==> config.mk <==
export PLATFORM = asap7
export DESIGN_NAME = fpga_uart_rx_sniffer
export DESIGN_NICKNAME = d
export VERILOG_FILES = /design/src/rtl/fpga_uart_sniffer_pkg.sv /design/src/rtl/fpga_uart_sniffer_fifo.sv /design/src/rtl/fpga_uart_rx_sniffer.sv
export SDC_FILE = /design/constraint.sdc
export NUM_CORES = 1
export LEC_CHECK = 0
export ABC_AREA = 1
export CAP_MARGIN = 25
export CORE_UTILIZATION = 40
export CORNER = TC
export CTS_CLUSTER_DIAMETER = 8
export DETAILED_ROUTE_END_ITERATION = 8
export DONT_BUFFER_PORTS = 1
export GPL_TIMING_DRIVEN = 0
export PLACE_DENSITY_LB_ADDON = 0.25
export SETUP_SLACK_MARGIN = 2.0
export SYNTH_ARGS = -nofsm -noshare
export SYNTH_HDL_FRONTEND = slang
export SYNTH_HIERARCHICAL = 1
export SYNTH_MINIMUM_KEEP_SIZE = 0
export SYNTH_SLANG_ARGS = --single-unit
==> constraint.sdc <==
# times in ps, capacitances in fF
create_clock -name clk_i -period 680 [get_ports clk_i]
set_clock_uncertainty 10 [all_clocks]
set_input_delay 204 -clock clk_i [delete_from_list [all_inputs] [get_ports clk_i]]
set_output_delay 204 -clock clk_i [all_outputs]
set_load 2 [all_outputs]
==> src/rtl/fpga_uart_sniffer_pkg.sv <==
// fpga_uart_sniffer_pkg: shared FSM state encoding and byte width for the UART RX sniffer
package fpga_uart_sniffer_pkg;
    localparam int DATA_W = 8;
    typedef enum logic [2:0] {IDLE, START, DATA, STOP, WAIT_IDLE} state_t;
endpackage

==> src/rtl/fpga_uart_sniffer_fifo.sv <==
// fpga_uart_sniffer_fifo: received-byte FIFO with registered storage
//   clk_i/rst_i : clock, synchronous active-high reset
//   push/din    : write request and byte; ignored when full unless a pop happens the same cycle
//   pop         : read request; ignored when empty
//   dout        : byte at the head (driven straight from the storage registers)
//   full/empty  : occupancy flags
//   count       : bytes buffered, 0..FIFO_DEPTH
module fpga_uart_sniffer_fifo
    import fpga_uart_sniffer_pkg::*;
#(
    parameter int FIFO_DEPTH = 16
) (
    input  logic                         clk_i,
    input  logic                         rst_i,
    input  logic                         push,
    input  logic [DATA_W-1:0]            din,
    input  logic                         pop,
    output logic [DATA_W-1:0]            dout,
    output logic                         full,
    output logic                         empty,
    output logic [$clog2(FIFO_DEPTH):0]  count
);
    localparam int AW = $clog2(FIFO_DEPTH);
    logic [DATA_W-1:0] mem [FIFO_DEPTH];
    logic [AW-1:0]     wr_ptr, rd_ptr;
    logic              do_push, do_pop;
    assign full    = count == (AW+1)'(FIFO_DEPTH);
    assign empty   = count == '0;
    assign do_pop  = pop && !empty;
    // when full, a same-cycle pop frees the slot the write lands in (wr_ptr == rd_ptr)
    assign do_push = push && (!full || do_pop);
    assign dout    = mem[rd_ptr];
    always_ff @(posedge clk_i) begin
        if (rst_i) begin
            wr_ptr <= '0;
            rd_ptr <= '0;
            count  <= '0;
            mem    <= '{default: '0};
        end else begin
            if (do_push) begin
                mem[wr_ptr] <= din;
                wr_ptr      <= wr_ptr + 1'b1;
            end
            if (do_pop)
                rd_ptr <= rd_ptr + 1'b1;
            count <= count + (AW+1)'(do_push) - (AW+1)'(do_pop);
        end
    end
endmodule

==> src/rtl/fpga_uart_rx_sniffer.sv <==
// fpga_uart_rx_sniffer: passive 8N1 UART receiver that buffers decoded bytes in a FIFO
//   clk_i/rst_i  : clock, synchronous active-high reset
//   rx_i         : asynchronous serial line, idle high
//   data_o       : byte at the FIFO head, valid_o qualifies it
//   ready_i      : consumer accept; a byte pops on valid_o && ready_i
//   frame_err_o  : one-cycle pulse after a stop bit sampled low
//   overrun_o    : sticky, a byte was dropped into a full FIFO
//   fifo_count_o : bytes buffered
module fpga_uart_rx_sniffer
    import fpga_uart_sniffer_pkg::*;
#(
    parameter int CLKS_PER_BIT = 130,
    parameter int FIFO_DEPTH   = 16
) (
    input  logic                         clk_i,
    input  logic                         rst_i,
    input  logic                         rx_i,
    output logic [DATA_W-1:0]            data_o,
    output logic                         valid_o,
    input  logic                         ready_i,
    output logic                         frame_err_o,
    output logic                         overrun_o,
    output logic [$clog2(FIFO_DEPTH):0]  fifo_count_o
);
    localparam int CW = $clog2(CLKS_PER_BIT);
    localparam logic [CW-1:0] LAST = CW'(CLKS_PER_BIT - 1);
    localparam logic [CW-1:0] MID  = CW'(CLKS_PER_BIT / 2);
    logic              rx_meta, rx_sync;
    state_t            state;
    logic [CW-1:0]     bit_cnt;
    logic [2:0]        bit_idx;
    logic [DATA_W-1:0] shreg;
    logic              stop_hit, push, full, empty;
    assign stop_hit = state == STOP && bit_cnt == LAST;
    assign push     = stop_hit && rx_sync;
    assign valid_o  = !empty;
    fpga_uart_sniffer_fifo #(.FIFO_DEPTH(FIFO_DEPTH)) u_fifo (
        .clk_i (clk_i),
        .rst_i (rst_i),
        .push  (push),
        .din   (shreg),
        .pop   (ready_i),
        .dout  (data_o),
        .full  (full),
        .empty (empty),
        .count (fifo_count_o)
    );
    always_ff @(posedge clk_i) begin
        if (rst_i) begin
            rx_meta     <= 1'b1;
            rx_sync     <= 1'b1;
            state       <= IDLE;
            bit_cnt     <= '0;
            bit_idx     <= '0;
            shreg       <= '0;
            frame_err_o <= 1'b0;
            overrun_o   <= 1'b0;
        end else begin
            rx_meta     <= rx_i;
            rx_sync     <= rx_meta;
            frame_err_o <= stop_hit && !rx_sync;
            // a pop in the same cycle makes room, so only a push with no pop is lost
            if (push && full && !ready_i)
                overrun_o <= 1'b1;
            case (state)
                IDLE: begin
                    bit_cnt <= '0;
                    if (!rx_sync)
                        state <= START;
                end
                START: begin
                    if (bit_cnt == MID) begin
                        bit_cnt <= '0;
                        bit_idx <= '0;
                        state   <= rx_sync ? IDLE : DATA;
                    end else begin
                        bit_cnt <= bit_cnt + 1'b1;
                    end
                end
                DATA: begin
                    if (bit_cnt == LAST) begin
                        bit_cnt <= '0;
                        shreg   <= {rx_sync, shreg[DATA_W-1:1]};
                        bit_idx <= bit_idx + 1'b1;
                        if (bit_idx == 3'd7)
                            state <= STOP;
                    end else begin
                        bit_cnt <= bit_cnt + 1'b1;
                    end
                end
                STOP: begin
                    if (bit_cnt == LAST) begin
                        bit_cnt <= '0;
                        state   <= rx_sync ? IDLE : WAIT_IDLE;
                    end else begin
                        bit_cnt <= bit_cnt + 1'b1;
                    end
                end
                WAIT_IDLE: begin
                    if (rx_sync)
                        state <= IDLE;
                end
                default: state <= IDLE;
            endcase
        end
    end
endmodule

==> run summary, run 1 <==
The run finished with clean final reports. The number of iterations in the first detailed-routing pass came out at 3. The ratio of final minimum period to clock period was 87.0%.

The tools report the hold buffer count at CTS as 0. The family with the most delay on the worst path is buffers and inverters. The count of standard-cell rows came out at 65. The sum of M4 wire segment lengths after detailed routing came out at 151 um. The tools report the count of endpoints failing hold in the final timing report as 0.

Sorting the synthesized cells by how often they occur yields 179 x AOI21x1, 167 x DFFHQNx1, 155 x OAI21x1. Entering global routing, the biggest net connects 17 pins. The library cell contributing the largest single delay on the critical path was DFFHQNx1. TritonCTS created 17 clock buffers. Among all cell types in the netlist, the one instantiated most often is AOI21x1. Ranked by total cell area, the synthesized netlist is headed by DFFHQNx1 38%, AOI21x1 16%, OAI21x1 14%, AO21x1 5.8%, BUFx2 2.9%. The number of nets in the final layout was 953; the clock group share of total power was 33.8%. Via density per instance: 7.61. The category of the critical setup timing path is reg -> out. The startpoint kind of the worst setup timing path is a flop. The number of inserted filler cells in the final layout was 1523; the sequential element share of the synthesized area was 38.1%. The final cell utilization of the core came out at 43.8%.

Routability-driven placement finished with a final weighted congestion of 0.572. Among all flip-flop cells after synthesis, the most frequent one is DFFHQNx1. The synthesis-to-finish area growth was 7.28%.

Net switching is 32.1% of the power. For this design the total switching power over the nets is 0.248 mW. The tool flagged a number of max-cap violations equal to 0. STA puts the critical path data required time at 466 ps. The largest incremental delay on the critical path is 50 ps.

IR analysis of the VDD net gives a maximum drop of 1.79 mV. The tree is rooted in a BUFx4. The clock passes through at most 2 buffers. The count of unique library cells instantiated by Yosys is 33, and the estimated wirelength of the detail-placed design is 1.92 mm. The tools report the number of max-slew violations in the final report as 0.

The largest area contributor in the synthesized netlist is DFFHQNx1. In this run the tool buffered the top-level ports with 0 buffer cells. 20 I/O pins were placed. For the total global-route track usage, the log shows 8.45%.

The average wire per cell in the routed design came out at 2.43 um. The routed layout has 8305 vias. The run gives 1.29 mm as the routed wire length on M3. The run gives 0 as the count of cells resized by post-cts repair. Internal power comes to 0.525 mW. The worst setup path is captured at an output port. Along the worst path, the maximum fanout reaches 10. The run gives 0 as the total overflow reported by the global router. The area of the core is 313 sq um.

The terminus of the critical flop-to-flop path is u_fifo/count[4]$_SDFF_PP0_. The mapped netlist covers 128 sq um. For this block, the routed nets add up to 2.65 mm of wire. The type of the most critical hold path is reg -> reg. 0 antenna diodes ended up in the layout. The critical path goes through BUFx2 -> INVx1 -> NOR2x1 -> INVx1 -> BUFx2 -> OA21x2 -> AOI21x1 -> OAI21x1 -> NAND2x1.

The slew of the pin with the lowest slew margin came out at 116 ps. Setup repair after global routing left no endpoint under its margin. The logs give 39.8% for the sequential group share of total power and 4.08 mm for the first-pass GRT wire length. The violation count after the first detailed-route iteration was 126. In this run the power density over the cells is 5640 nW/um^2. The tools report the post-detailed-route count of antenna-violating nets as 0.

The chip width was 19.9 um; the maximum clock rate was 1.69 GHz. After clock tree synthesis, the clock-pin slew on the worst setup and hold paths is 19 ps. The power share of the combinational group is 26.5%.

The average instance in the mapped netlist occupies 0.137 sq um. The run gives 0 as the count of unresolved DRC violations after routing. The most critical setup path has its startpoint at u_fifo/rd_ptr[0]$_SDFFE_PP0P_. For the length of routed wiring on M2, the log shows 1.18 mm.

The leakage power figure is 123 nW, and the starting density of the core is 40.8%. The later pin in the worst-skew pair is clocked with a latency of 87 ps. The worst pin sits at a relative slew slack of 63.8%.

The maximum level of the CTS H-tree was 4; the number of storage elements in the synthesis netlist was 167. Measured in cells, the most critical reg-to-reg path has a length of 14. The floorplan step defined a die boundary enclosing 395 sq um. Share of Yosys cell area claimed by the top area cell type: 38.1%. Data on the critical path arrives at its endpoint at 378 ps. Together, buffers and inverters on the worst path number 4. Across all register-to-register paths, the minimum setup slack is 231 ps. In this run the critical register-to-register path is launched from state[2]$_SDFFE_PP0P_.

The total power consumption of the routed design was 0.772 mW; the gate count of the mapped netlist was 929. Following the worst setup path forward leads to its endpoint at data_o[1]. Adding up every negative setup slack in the final design gives 0 ps.

The cell depth of the worst setup path was 9. The via count of the first global-routing pass is 7359. The share of post-route cells with drive strength above 1 came out at 20.9%.

Setup violations remaining at the end of the flow were counted as 0. The buffers inserted during post-CTS setup optimization is 0. The clock net in this run drives a total of 167 sinks.

TritonCTS built the clock tree. Die boundary height: 19.9 um. The number of nets handed over by synthesis was 934. The number of warnings issued by yosys was 33. Counting flops with an async set or reset pin after synthesis yields a share of 0%. Minimum period implied by the final worst setup slack: 592 ps.
==> layout by cell type, fill, tap and decap left out, drive strengths merged <==
| cell | instances |
|---|---|
| AO21 | 84 |
| OR3 | 32 |
| OA21 | 30 |
| INV | 68 |
| DFFHQN | 167 |
| NAND3 | 7 |
| CKINVDC | 1 |
| AND2 | 10 |
| OAI21 | 155 |
| AND3 | 20 |
| NOR2 | 35 |
| NAND2 | 58 |
| AOI22 | 1 |
| XOR2 | 6 |
| AOI21 | 179 |
| OA22 | 4 |
| OA211 | 1 |
| FA | 1 |
| BUF | 96 |
| NOR3 | 2 |
| AND4 | 2 |
| OR2 | 1 |
| AOI211 | 1 |
==> through the flow <==
stage	instances	hold slack, ps	area (sq um)	worst slack (ps)
2_1_floorplan	929	35.7	128	218
3_3_place_gp	1059	37.1	131	180
3_5_place_dp	1059	38.6	131	181
4_1_cts	1091	33.0	137	87.2
5_1_grt	1091	33.7	137	72.8
6_report	1091	32.2	137	88.1
==> cell type report <==
cell class                 count  area, sq um  share of cell area, %
buffer                        74         6.97                   5.09
clock buffer                  22         4.30                   3.14
clock inverter                10         1.20                  0.873
inverter                      59         2.74                   2.00
multi-input combinational    629         69.3                   50.6
sequential                   167         48.7                   35.6
tap                          130         3.79                   2.77
==> cells by family after synthesis <==
family	after synthesis	share of synthesized area, %
buffers and inverters	133	7.61
xor gates and xnor gates	6	0.754
and+or+nand+nor	167	13.9
DFF	167	38.1
AOI/OAI and AO/OA	455	39.5
adders and majority gates	1	0.160
==> per-layer routing <==
metal	global-route usage [%]	vias up	part of all wire (%)
M7	0	-	0
M6	0	0	0
M5	1.32	0	0.79
M4	1.87	14	5.7
M3	16.5	255	49
M2	21.3	4809	45
M1	-	3227	-
==> worst reg2reg max path: stages, from the launching register on <==
cell	delay (ps)
DFFHQNx1	55
BUFx6f	26
INVx2	22
NOR2x1	26
AND3x1	30
AND2x2	23
INVx1	15
AOI21x1	49
NAND2x1	27
AOI21x1	30
FAx1	33
NOR2x1	28
AOI22x1	22
AOI21x1	15
OA21x2	23
==> power groups by stage <==
stage | logic [mW] | registers (mW) | clock network [mW]
after floorplan | 0.178 | 0.317 | 0
after global placement | 0.204 | 0.318 | 0
after detailed placement | 0.205 | 0.318 | 0
after CTS | 0.205 | 0.307 | 0.264
after global routing | 0.214 | 0.307 | 0.273
final | 0.204 | 0.307 | 0.261
==> flip-flops by register name (all words and copies together) (netlist names), 3 cells and up <==
name           count
u_fifo/mem       128
bit_cnt            8
shreg              8
u_fifo/count       5
u_fifo/rd_ptr      4
u_fifo/wr_ptr      4
bit_idx            3
state              3
==> how the worst min path moves through the flow <==
stage | startpoint | end | cells past startpoint
floorplan | rx_meta$_SDFF_PP1_ | rx_sync$_SDFF_PP1_ | 1
global placement | rx_meta$_SDFF_PP1_ | rx_sync$_SDFF_PP1_ | 1
detailed placement | rx_meta$_SDFF_PP1_ | rx_sync$_SDFF_PP1_ | 1
CTS | rx_meta$_SDFF_PP1_ | rx_sync$_SDFF_PP1_ | 1
global route | rx_meta$_SDFF_PP1_ | rx_sync$_SDFF_PP1_ | 1
finish | rx_meta$_SDFF_PP1_ | rx_sync$_SDFF_PP1_ | 1
(Power assumes the default switching activity.)
==> inputs of run 2 (changes only) <==
--- a/config.mk
+++ b/config.mk
@@ -5,7 +5,6 @@
 export SDC_FILE = /design/constraint.sdc
 export NUM_CORES = 1
 export LEC_CHECK = 0
-export ABC_AREA = 1
 export CAP_MARGIN = 25
 export CORE_UTILIZATION = 40
 export CORNER = TC
@@ -14,9 +13,8 @@
 export DONT_BUFFER_PORTS = 1
 export GPL_TIMING_DRIVEN = 0
 export PLACE_DENSITY_LB_ADDON = 0.25
+export RECOVER_POWER = 25
 export SETUP_SLACK_MARGIN = 2.0
 export SYNTH_ARGS = -nofsm -noshare
 export SYNTH_HDL_FRONTEND = slang
-export SYNTH_HIERARCHICAL = 1
-export SYNTH_MINIMUM_KEEP_SIZE = 0
 export SYNTH_SLANG_ARGS = --single-unit
==> run 2 against run 1 <==
Compared with the run above: maximum frequency is 0.17% higher; sequential power hardly changed; via count increased by 3.0%; global-route usage is 0.64 points higher; combinational power up 11%; register-to-register slack improved by 58 ps; cell area down 4.3%.
==> run summary, run 2 <==
The share of total power dissipated in the clock network is 33.4%. The fraction of registers with async set or reset after synthesis came out at 0%. The number of nets in the final layout was 970; the sequential group share of total power was 38.5%. The hold-critical path depth came out at 1. The logs give 0 for the number of max-cap violations and 0 for the count of cells resized by post-cts repair.

The worst setup path is captured at an output port. The first global-routing pass estimated 4.26 mm of wire. The top flip-flop cell by instance count after synthesis was DFFHQNx1.

Summing the sequential cell areas from Yosys gives 39.9% of the chip area. The flow ran to the end, and the final reports show no timing, DRC or antenna violations. In the routed design, unresolved DRC markers number 0.

After global routing the overflow that remains totals 0. Total power density per cell area: 6140 nW/um^2. The antenna cell count is 0. The count of endpoints failing hold in the final timing report is 0, and the total negative setup slack is 0 ps. From synthesis to final layout, the design area changed by 7.42%. The largest registers in the layout are u_fifo.mem (128), bit_cnt (8), shreg (8). The tools report the count of unique library cells instantiated by Yosys as 29.

The critical path contains buffers and inverters numbering 3 combined. The tools report the terminus of the critical flop-to-flop path as u_fifo.mem[6]$_SDFFE_PP0P_. The top fanout value on the critical path was 10; the maximum buffer depth of the clock tree was 2. The run gives 20 as the number of ports placed on the die boundary. The register with the highest flop count is u_fifo.mem. The run gives 0 as the hold buffer count at CTS. The family with the most delay on the worst path was compound AO/OA/AOI/OAI gates.

Setup slack on the worst reg-to-reg path comes out at 289 ps. The total power consumption of the routed design was 0.804 mW. Of the total power, the share spent switching nets is 30.2%. At the pin with the least slew margin, the transition time is 90.6 ps.

The flip-flop count of the largest register after layout was 128; the count of standard-cell rows was 64. The startpoint kind of the worst setup timing path was a flop. Clock-pin slew was measured on the worst setup and hold paths at 17 ps.

For this run, the share of the core covered by cells in the final layout is 43.6%. The tools report the starting density of the core as 40.6%. After synthesis the cells add up to 122 sq um. The maximum number of pins on one net before global-route repair is 17, and the maximum clock rate is 1.69 GHz. The number of cells on the worst reg-to-reg path is 10. Routability-driven placement finished with a final weighted congestion of 0.603. The total global-route track usage came out at 9.10%.

Type of the most critical hold path: reg -> reg. The analysis attributes to cell leakage a power of 136 nW. In the post-synthesis netlist, the biggest area contributors are DFFHQNx1 40%, OA211x2 17%, NAND2x1 13%, AO21x1 4.6%, BUFx2 3.7%. IR analysis of the VDD net gives a maximum drop of 1.78 mV. The run gives 0 as the buffers inserted during post-CTS setup optimization.

Internal power comes to 0.562 mW. The number of buffers created by CTS was 17. Minimum period implied by the final worst setup slack: 591 ps. For the arrival time of data at the critical path endpoint, the log shows 377 ps.

The category of the critical setup timing path was reg -> out. The critical path goes through BUFx2 -> INVx1 -> BUFx2 -> AO21x1 -> OA21x2 -> OAI21x1 -> OA211x2 -> AO21x1. Setup violations remaining at the end of the flow were counted as 0. The estimated wirelength of the detail-placed design came out at 2.00 mm.

The share of Yosys cell area claimed by the top area cell type was 39.9%. The most frequent cell after synthesis is OA211x2. The logs give 0 for the number of max-slew violations in the final report and 167 for the number of sinks driven by the clock tree. The gate count of the mapped netlist is 946. The wire length reported by the detailed router was 2.84 mm; the total vias in the final route was 8556. By count the netlist is led by 182 x OA211x2, 177 x NAND2x1, 167 x DFFHQNx1. The tools report the via count of the first global-routing pass as 7589. The largest individual stage delay along the critical path comes from the cell DFFHQNx1.

In this run the horizontal extent of the chip is 19.5 um. The net switching power is 0.243 mW, and the mean instance size in the synthesized netlist is 0.129 sq um. The area of the core is 300 sq um, and the via density per instance is 7.74. The tools report the number of iterations in the first detailed-routing pass as 4. Cells with a size suffix above 1 make up 40.4% of the layout. The power share of the combinational group was 28.1%. The run gives 4 as the maximum level of the CTS H-tree. The die covers 379 sq um. The most frequent standard cell in the layout excluding fill and tap cells is OA211x2. In this run the tool buffered the top-level ports with 0 buffer cells. Synthesis produced a netlist with a net count of 951. After synthesis the netlist holds a flip-flop and latch count of 167.

The die boundary height came out at 19.5 um. Dividing the detail-routed wire length by the instance count gives 2.57 um. The tools report the worst min-delay path startpoint as rx_meta$_SDFF_PP1_.

The tools report the startpoint of the lowest-slack register-to-register path as u_fifo.count[1]$_SDFF_PP0_. The worst path uses 86.9% of the clock period. Largest incremental delay on the critical path: 52 ps. The post-detailed-route count of antenna-violating nets was 0.

The logs give 262 for the violation count after the first detailed-route iteration and 1510 for the number of inserted filler cells in the final layout. In the layout the commonest cells are 182 x OA211x2, 177 x NAND2x1, 167 x DFFHQNx1. The tools report the clock root buffer as BUFx4.

Setup repair after global routing left no endpoint under its margin. For the number of warnings issued by yosys, the log shows 1. The hold-critical path endpoint was rx_sync$_SDFF_PP1_.

TritonCTS built the clock tree. The largest area contributor in the synthesized netlist is DFFHQNx1. The clock latency of the later-clocked register in the worst-skew pair was 88 ps; the worst path required time was 466 ps.

The relative max-transition margin was 71.7%.
## run 2: cells by family (layout without fill, tap and decap cells)
group                    count (synthesis)  count (layout)  synth area share, %
adder cells (fa/ha/maj)                  1               1                0.167
flip-flops                             167             167                 39.9
XOR/XNOR                                12              12                 1.58
buffers and inverters                  159             190                 8.87
AO/OA/AOI/OAI                          297             297                 26.7
AND/OR/NAND/NOR                        310             310                 22.7
## run 2: cell type report
cell class                      count  area, sq um  share of cell area (%)
Tap cell                          128         3.73                    2.85
Clock buffer                       24         4.83                    3.68
Inverter                           71         3.15                    2.40
Multi-Input combinational cell    620         62.5                    47.7
Buffer                             88         7.52                    5.74
Sequential cell                   167         48.7                    37.2
Clock inverter                      7        0.656                   0.501
## run 2: worst max-delay path by stage
stage / from / endpoint / slack (ps) / depth (start not counted)
floorplan: u_fifo.rd_ptr[0]$_SDFFE_PP0P_ / data_o[2] / 222 / 8
global placement: u_fifo.rd_ptr[0]$_SDFFE_PP0P_ / data_o[2] / 180 / 8
detailed placement: u_fifo.rd_ptr[0]$_SDFFE_PP0P_ / data_o[2] / 181 / 8
CTS: u_fifo.rd_ptr[0]$_SDFFE_PP0P_ / data_o[2] / 87 / 8
global route: u_fifo.rd_ptr[0]$_SDFFE_PP0P_ / data_o[2] / 71 / 8
finish: u_fifo.rd_ptr[0]$_SDFFE_PP0P_ / data_o[2] / 89 / 8
## run 2: layer usage
layer  routed length (um)  share of wire [%]  track usage, %  vias up
M3                   1360                 48            17.8      425
M6                      0                  0               0        2
M2                   1210                 43            22.6     4784
M7                      5               0.18           0.133        -
M1                      -                  -               -     3306
M4                    227                8.0            2.00       37
M5                     35                1.2            1.66        2
## run 2: metrics by stage
step           cell area, sq um  instances  setup WS (ps)  hold slack, ps
3_5_place_dp                126       1074            181            36.0
2_1_floorplan               122        946            222            35.7
5_1_grt                     131       1105           70.9            34.7
3_3_place_gp                126       1074            180            35.9
6_report                    131       1105           89.1            31.7
4_1_cts                     131       1105           87.3            32.5
## run 2: power groups by stage
| stage | combinational (mW) | clock (mW) | sequential (mW) |
|---|---|---|---|
| global route | 0.237 | 0.277 | 0.310 |
| detailed placement | 0.228 | 0 | 0.320 |
| floorplan | 0.198 | 0 | 0.319 |
| global placement | 0.228 | 0 | 0.320 |
| CTS | 0.229 | 0.270 | 0.310 |
| finish | 0.226 | 0.268 | 0.310 |
==> inputs of run 3 (changes only) <==
--- a/config.mk
+++ b/config.mk
@@ -8,7 +8,7 @@
 export CAP_MARGIN = 25
 export CORE_UTILIZATION = 40
 export CORNER = TC
-export CTS_CLUSTER_DIAMETER = 8
+export CTS_CLUSTER_DIAMETER = 50
 export DETAILED_ROUTE_END_ITERATION = 8
 export DONT_BUFFER_PORTS = 1
 export GPL_TIMING_DRIVEN = 0
==> constraint.sdc (replaced) <==
# times in ps, capacitances in fF
create_clock -name clk_i -period 580 [get_ports clk_i]
set_clock_uncertainty 10 [all_clocks]
set_input_delay 174 -clock clk_i [delete_from_list [all_inputs] [get_ports clk_i]]
set_output_delay 174 -clock clk_i [all_outputs]
set_load 2 [all_outputs]
==> run 3 against run 2 <==
Compared with the run above: sequential share of layout area did not move; critical endpoint unchanged; setup slack got worse by 63 ps; clock power rose by 18%; largest cell class unchanged; global-route usage did not move; largest power group unchanged; non-clock buffer count did not move; via count rose by 0.23%; highest routed layer unchanged; worst hold slack barely moved; critical path depth did not move; sequential power rose by 17%; core utilization did not move; sequential cell count did not move; count of clock-buffer cells in the layout did not move.
==> run summary, run 3 (synthesis gave the netlist of run 2 again) <==
After the first detailed-routing iteration, the DRC count stood at 267. The ratio of final minimum period to clock period is 95.4%, and the total power density per cell area is 7200 nW/um^2. The largest registers in the layout are u_fifo.mem (128), bit_cnt (8), shreg (8). The number of max-slew violations in the final report is 0, and the maximum level of the CTS H-tree is 4.

Setup violations remaining at the end of the flow were counted as 0. The tools report the routed wire length on M3 as 1.36 mm. The highest routing layer actually used was M7.

In the detailed route, the total length drawn on M4 is 221 um. Setup slack on the worst reg-to-reg path comes out at 190 ps. In this run, placement finished with an instance count of 1074. The number of buffers created by CTS was 17. The count of nets left with antenna violations once routing finished came out at 0. 20 I/O pins were placed. The run gives 8576 as the total vias in the final route. Setup slack on the critical path of the routed design comes to 26.5 ps. The share of post-route cells with drive strength above 1 was 40.4%; the count of buffers from port buffering was 0. Along the worst path, the maximum fanout reaches 10. The starting density of the core is 40.6%, and the setup slack at placement is 111 ps. The via density per instance was 7.76; the final hold slack was 31.8 ps. The terminus of the critical flop-to-flop path is u_fifo.mem[6]$_SDFFE_PP0P_. The cell count of the worst reg-to-reg path works out to 10. The synthesis-to-finish area growth is 7.42%, and the number of max-cap violations is 0. The critical path goes through BUFx2 -> INVx1 -> BUFx3 -> AO21x1 -> OA21x2 -> OAI21x1 -> OA211x2 -> AO21x1. The register with the highest flop count is u_fifo.mem. The cell repeated most along the worst path is AO21x1.

The floorplan step defined a core boundary enclosing 300 sq um. In the routed design, unresolved DRC markers number 0. The cell depth of the worst setup path is 8. The startpoint kind of the worst setup timing path is a flop. The number of iterations in the first detailed-routing pass was 4; the length of routed wiring on M2 was 1.21 mm. Wire length reported by the detailed router: 2.84 mm. Setup repair after global routing left no endpoint under its margin.

The tree is rooted in a BUFx4. The arrival time of data at the critical path endpoint was 369 ps; the slew of the pin with the lowest slew margin was 89.0 ps. The run gives 72.2% as the relative max-transition margin.

The worst register-to-register path begins at u_fifo.count[1]$_SDFF_PP0_. In the layout the commonest cells are 182 x OA211x2, 177 x NAND2x1, 167 x DFFHQNx1. Critical path endpoint category: an output port. TritonCTS built the clock tree. In this run the cell area measured after placement is 126 sq um. Once layout is complete, the cells apart from fillers number 1105.

The run gives 0 as the hold buffer count at CTS. The run finished with clean final reports. The count of endpoints failing hold in the final timing report is 0. For the first-pass GRT wire length, the log shows 4.26 mm. Dividing the detail-routed wire length by the instance count gives 2.57 um.

The hold-critical path depth was 1; the largest incremental delay on the critical path was 52 ps. The tools report the area of the die as 379 sq um. Worst min-delay path startpoint: rx_meta$_SDFF_PP1_. The tools report the estimated wirelength of the detail-placed design as 2.00 mm. For this design the static power due to leakage is 136 nW. The clock latency of the later-clocked register in the worst-skew pair came out at 88 ps. Clock-pin slew was measured on the worst setup and hold paths at 17 ps.

The total negative setup slack came out at 0 ps. In this run the worst hold path is classified as reg -> reg. The setup path with the least slack is of type reg -> out. Cells fill 43.6% of the core in the end. The tools report the via count of the first global-routing pass as 7589. The run gives 0.603 as the routability congestion estimate. For the total power consumption of the routed design, the log shows 0.944 mW. The die boundary height is 19.5 um, and the count of standard-cell rows is 64.

The clock passes through at most 2 buffers. Counting the fill cells in the layout gives 1511. Global routing used 9.10% of the available tracks across all layers. Entering global routing, the biggest net connects 17 pins. The hold-critical path endpoint was rx_sync$_SDFF_PP1_. The net count of the finished layout is 970.

0 antenna diodes ended up in the layout. On the critical path, the stage with the largest delay is an instance of DFFHQNx1. Summing all non-filler instances in the final layout gives an area of 131 sq um.

For this run the aggregate overflow at the end of global routing stands at 0. STA puts the critical path data required time at 396 ps. Maximum clock rate: 1.81 GHz.

The largest vdd supply drop is 2.09 mV, and the flip-flop count of the largest register after layout is 128. The library cell used most frequently in the layout, excluding fill and tap cells, is OA211x2. The critical path contains buffers and inverters numbering 3 combined. The chip width came out at 19.5 um. The tree built by TritonCTS fans out to 167 sinks. The cell family contributing the most delay on the critical path is compound AO/OA/AOI/OAI gates.

The minimum period implied by the final worst setup slack works out to 553 ps.
run 3: worst max-delay path by stage:
stage	start	end	slack (ps)
floorplan	u_fifo.rd_ptr[0]$_SDFFE_PP0P_	data_o[2]	152
global placement	u_fifo.rd_ptr[0]$_SDFFE_PP0P_	data_o[2]	110
detailed placement	u_fifo.rd_ptr[0]$_SDFFE_PP0P_	data_o[2]	111
CTS	u_fifo.rd_ptr[0]$_SDFFE_PP0P_	data_o[2]	17
global route	u_fifo.rd_ptr[0]$_SDFFE_PP0P_	data_o[2]	8
finish	u_fifo.rd_ptr[0]$_SDFFE_PP0P_	data_o[2]	27
run 3: where the power goes:
part	switching (mW)	internal, mW
registers	0.00708	0.356
clock network	0.137	0.178
logic	0.141	0.125
run 3: per-layer routing:
layer	track usage (%)	up-vias
M7	0.133	-
M6	0	2
M5	1.66	2
M4	2.00	36
M3	17.8	408
M2	22.6	4822
M1	-	3306
run 3: area by class of cell:
cell class	count	area, sq um	share of cell area [%]
clock buffers	24	4.83	3.68
inverters	71	3.15	2.40
plain buffers	88	7.52	5.74
clock inverters	7	0.656	0.501
multi-input cells	620	62.5	47.7
flip-flops and latches	167	48.7	37.2
well taps	128	3.73	2.85
run 3: timing repair:
action | CTS | global route
setup buffers | 0 | 0
setup endpoints to repair | 0 | 1
gates resized for setup | 0 | 1
hold endpoints to repair | 0 | 0
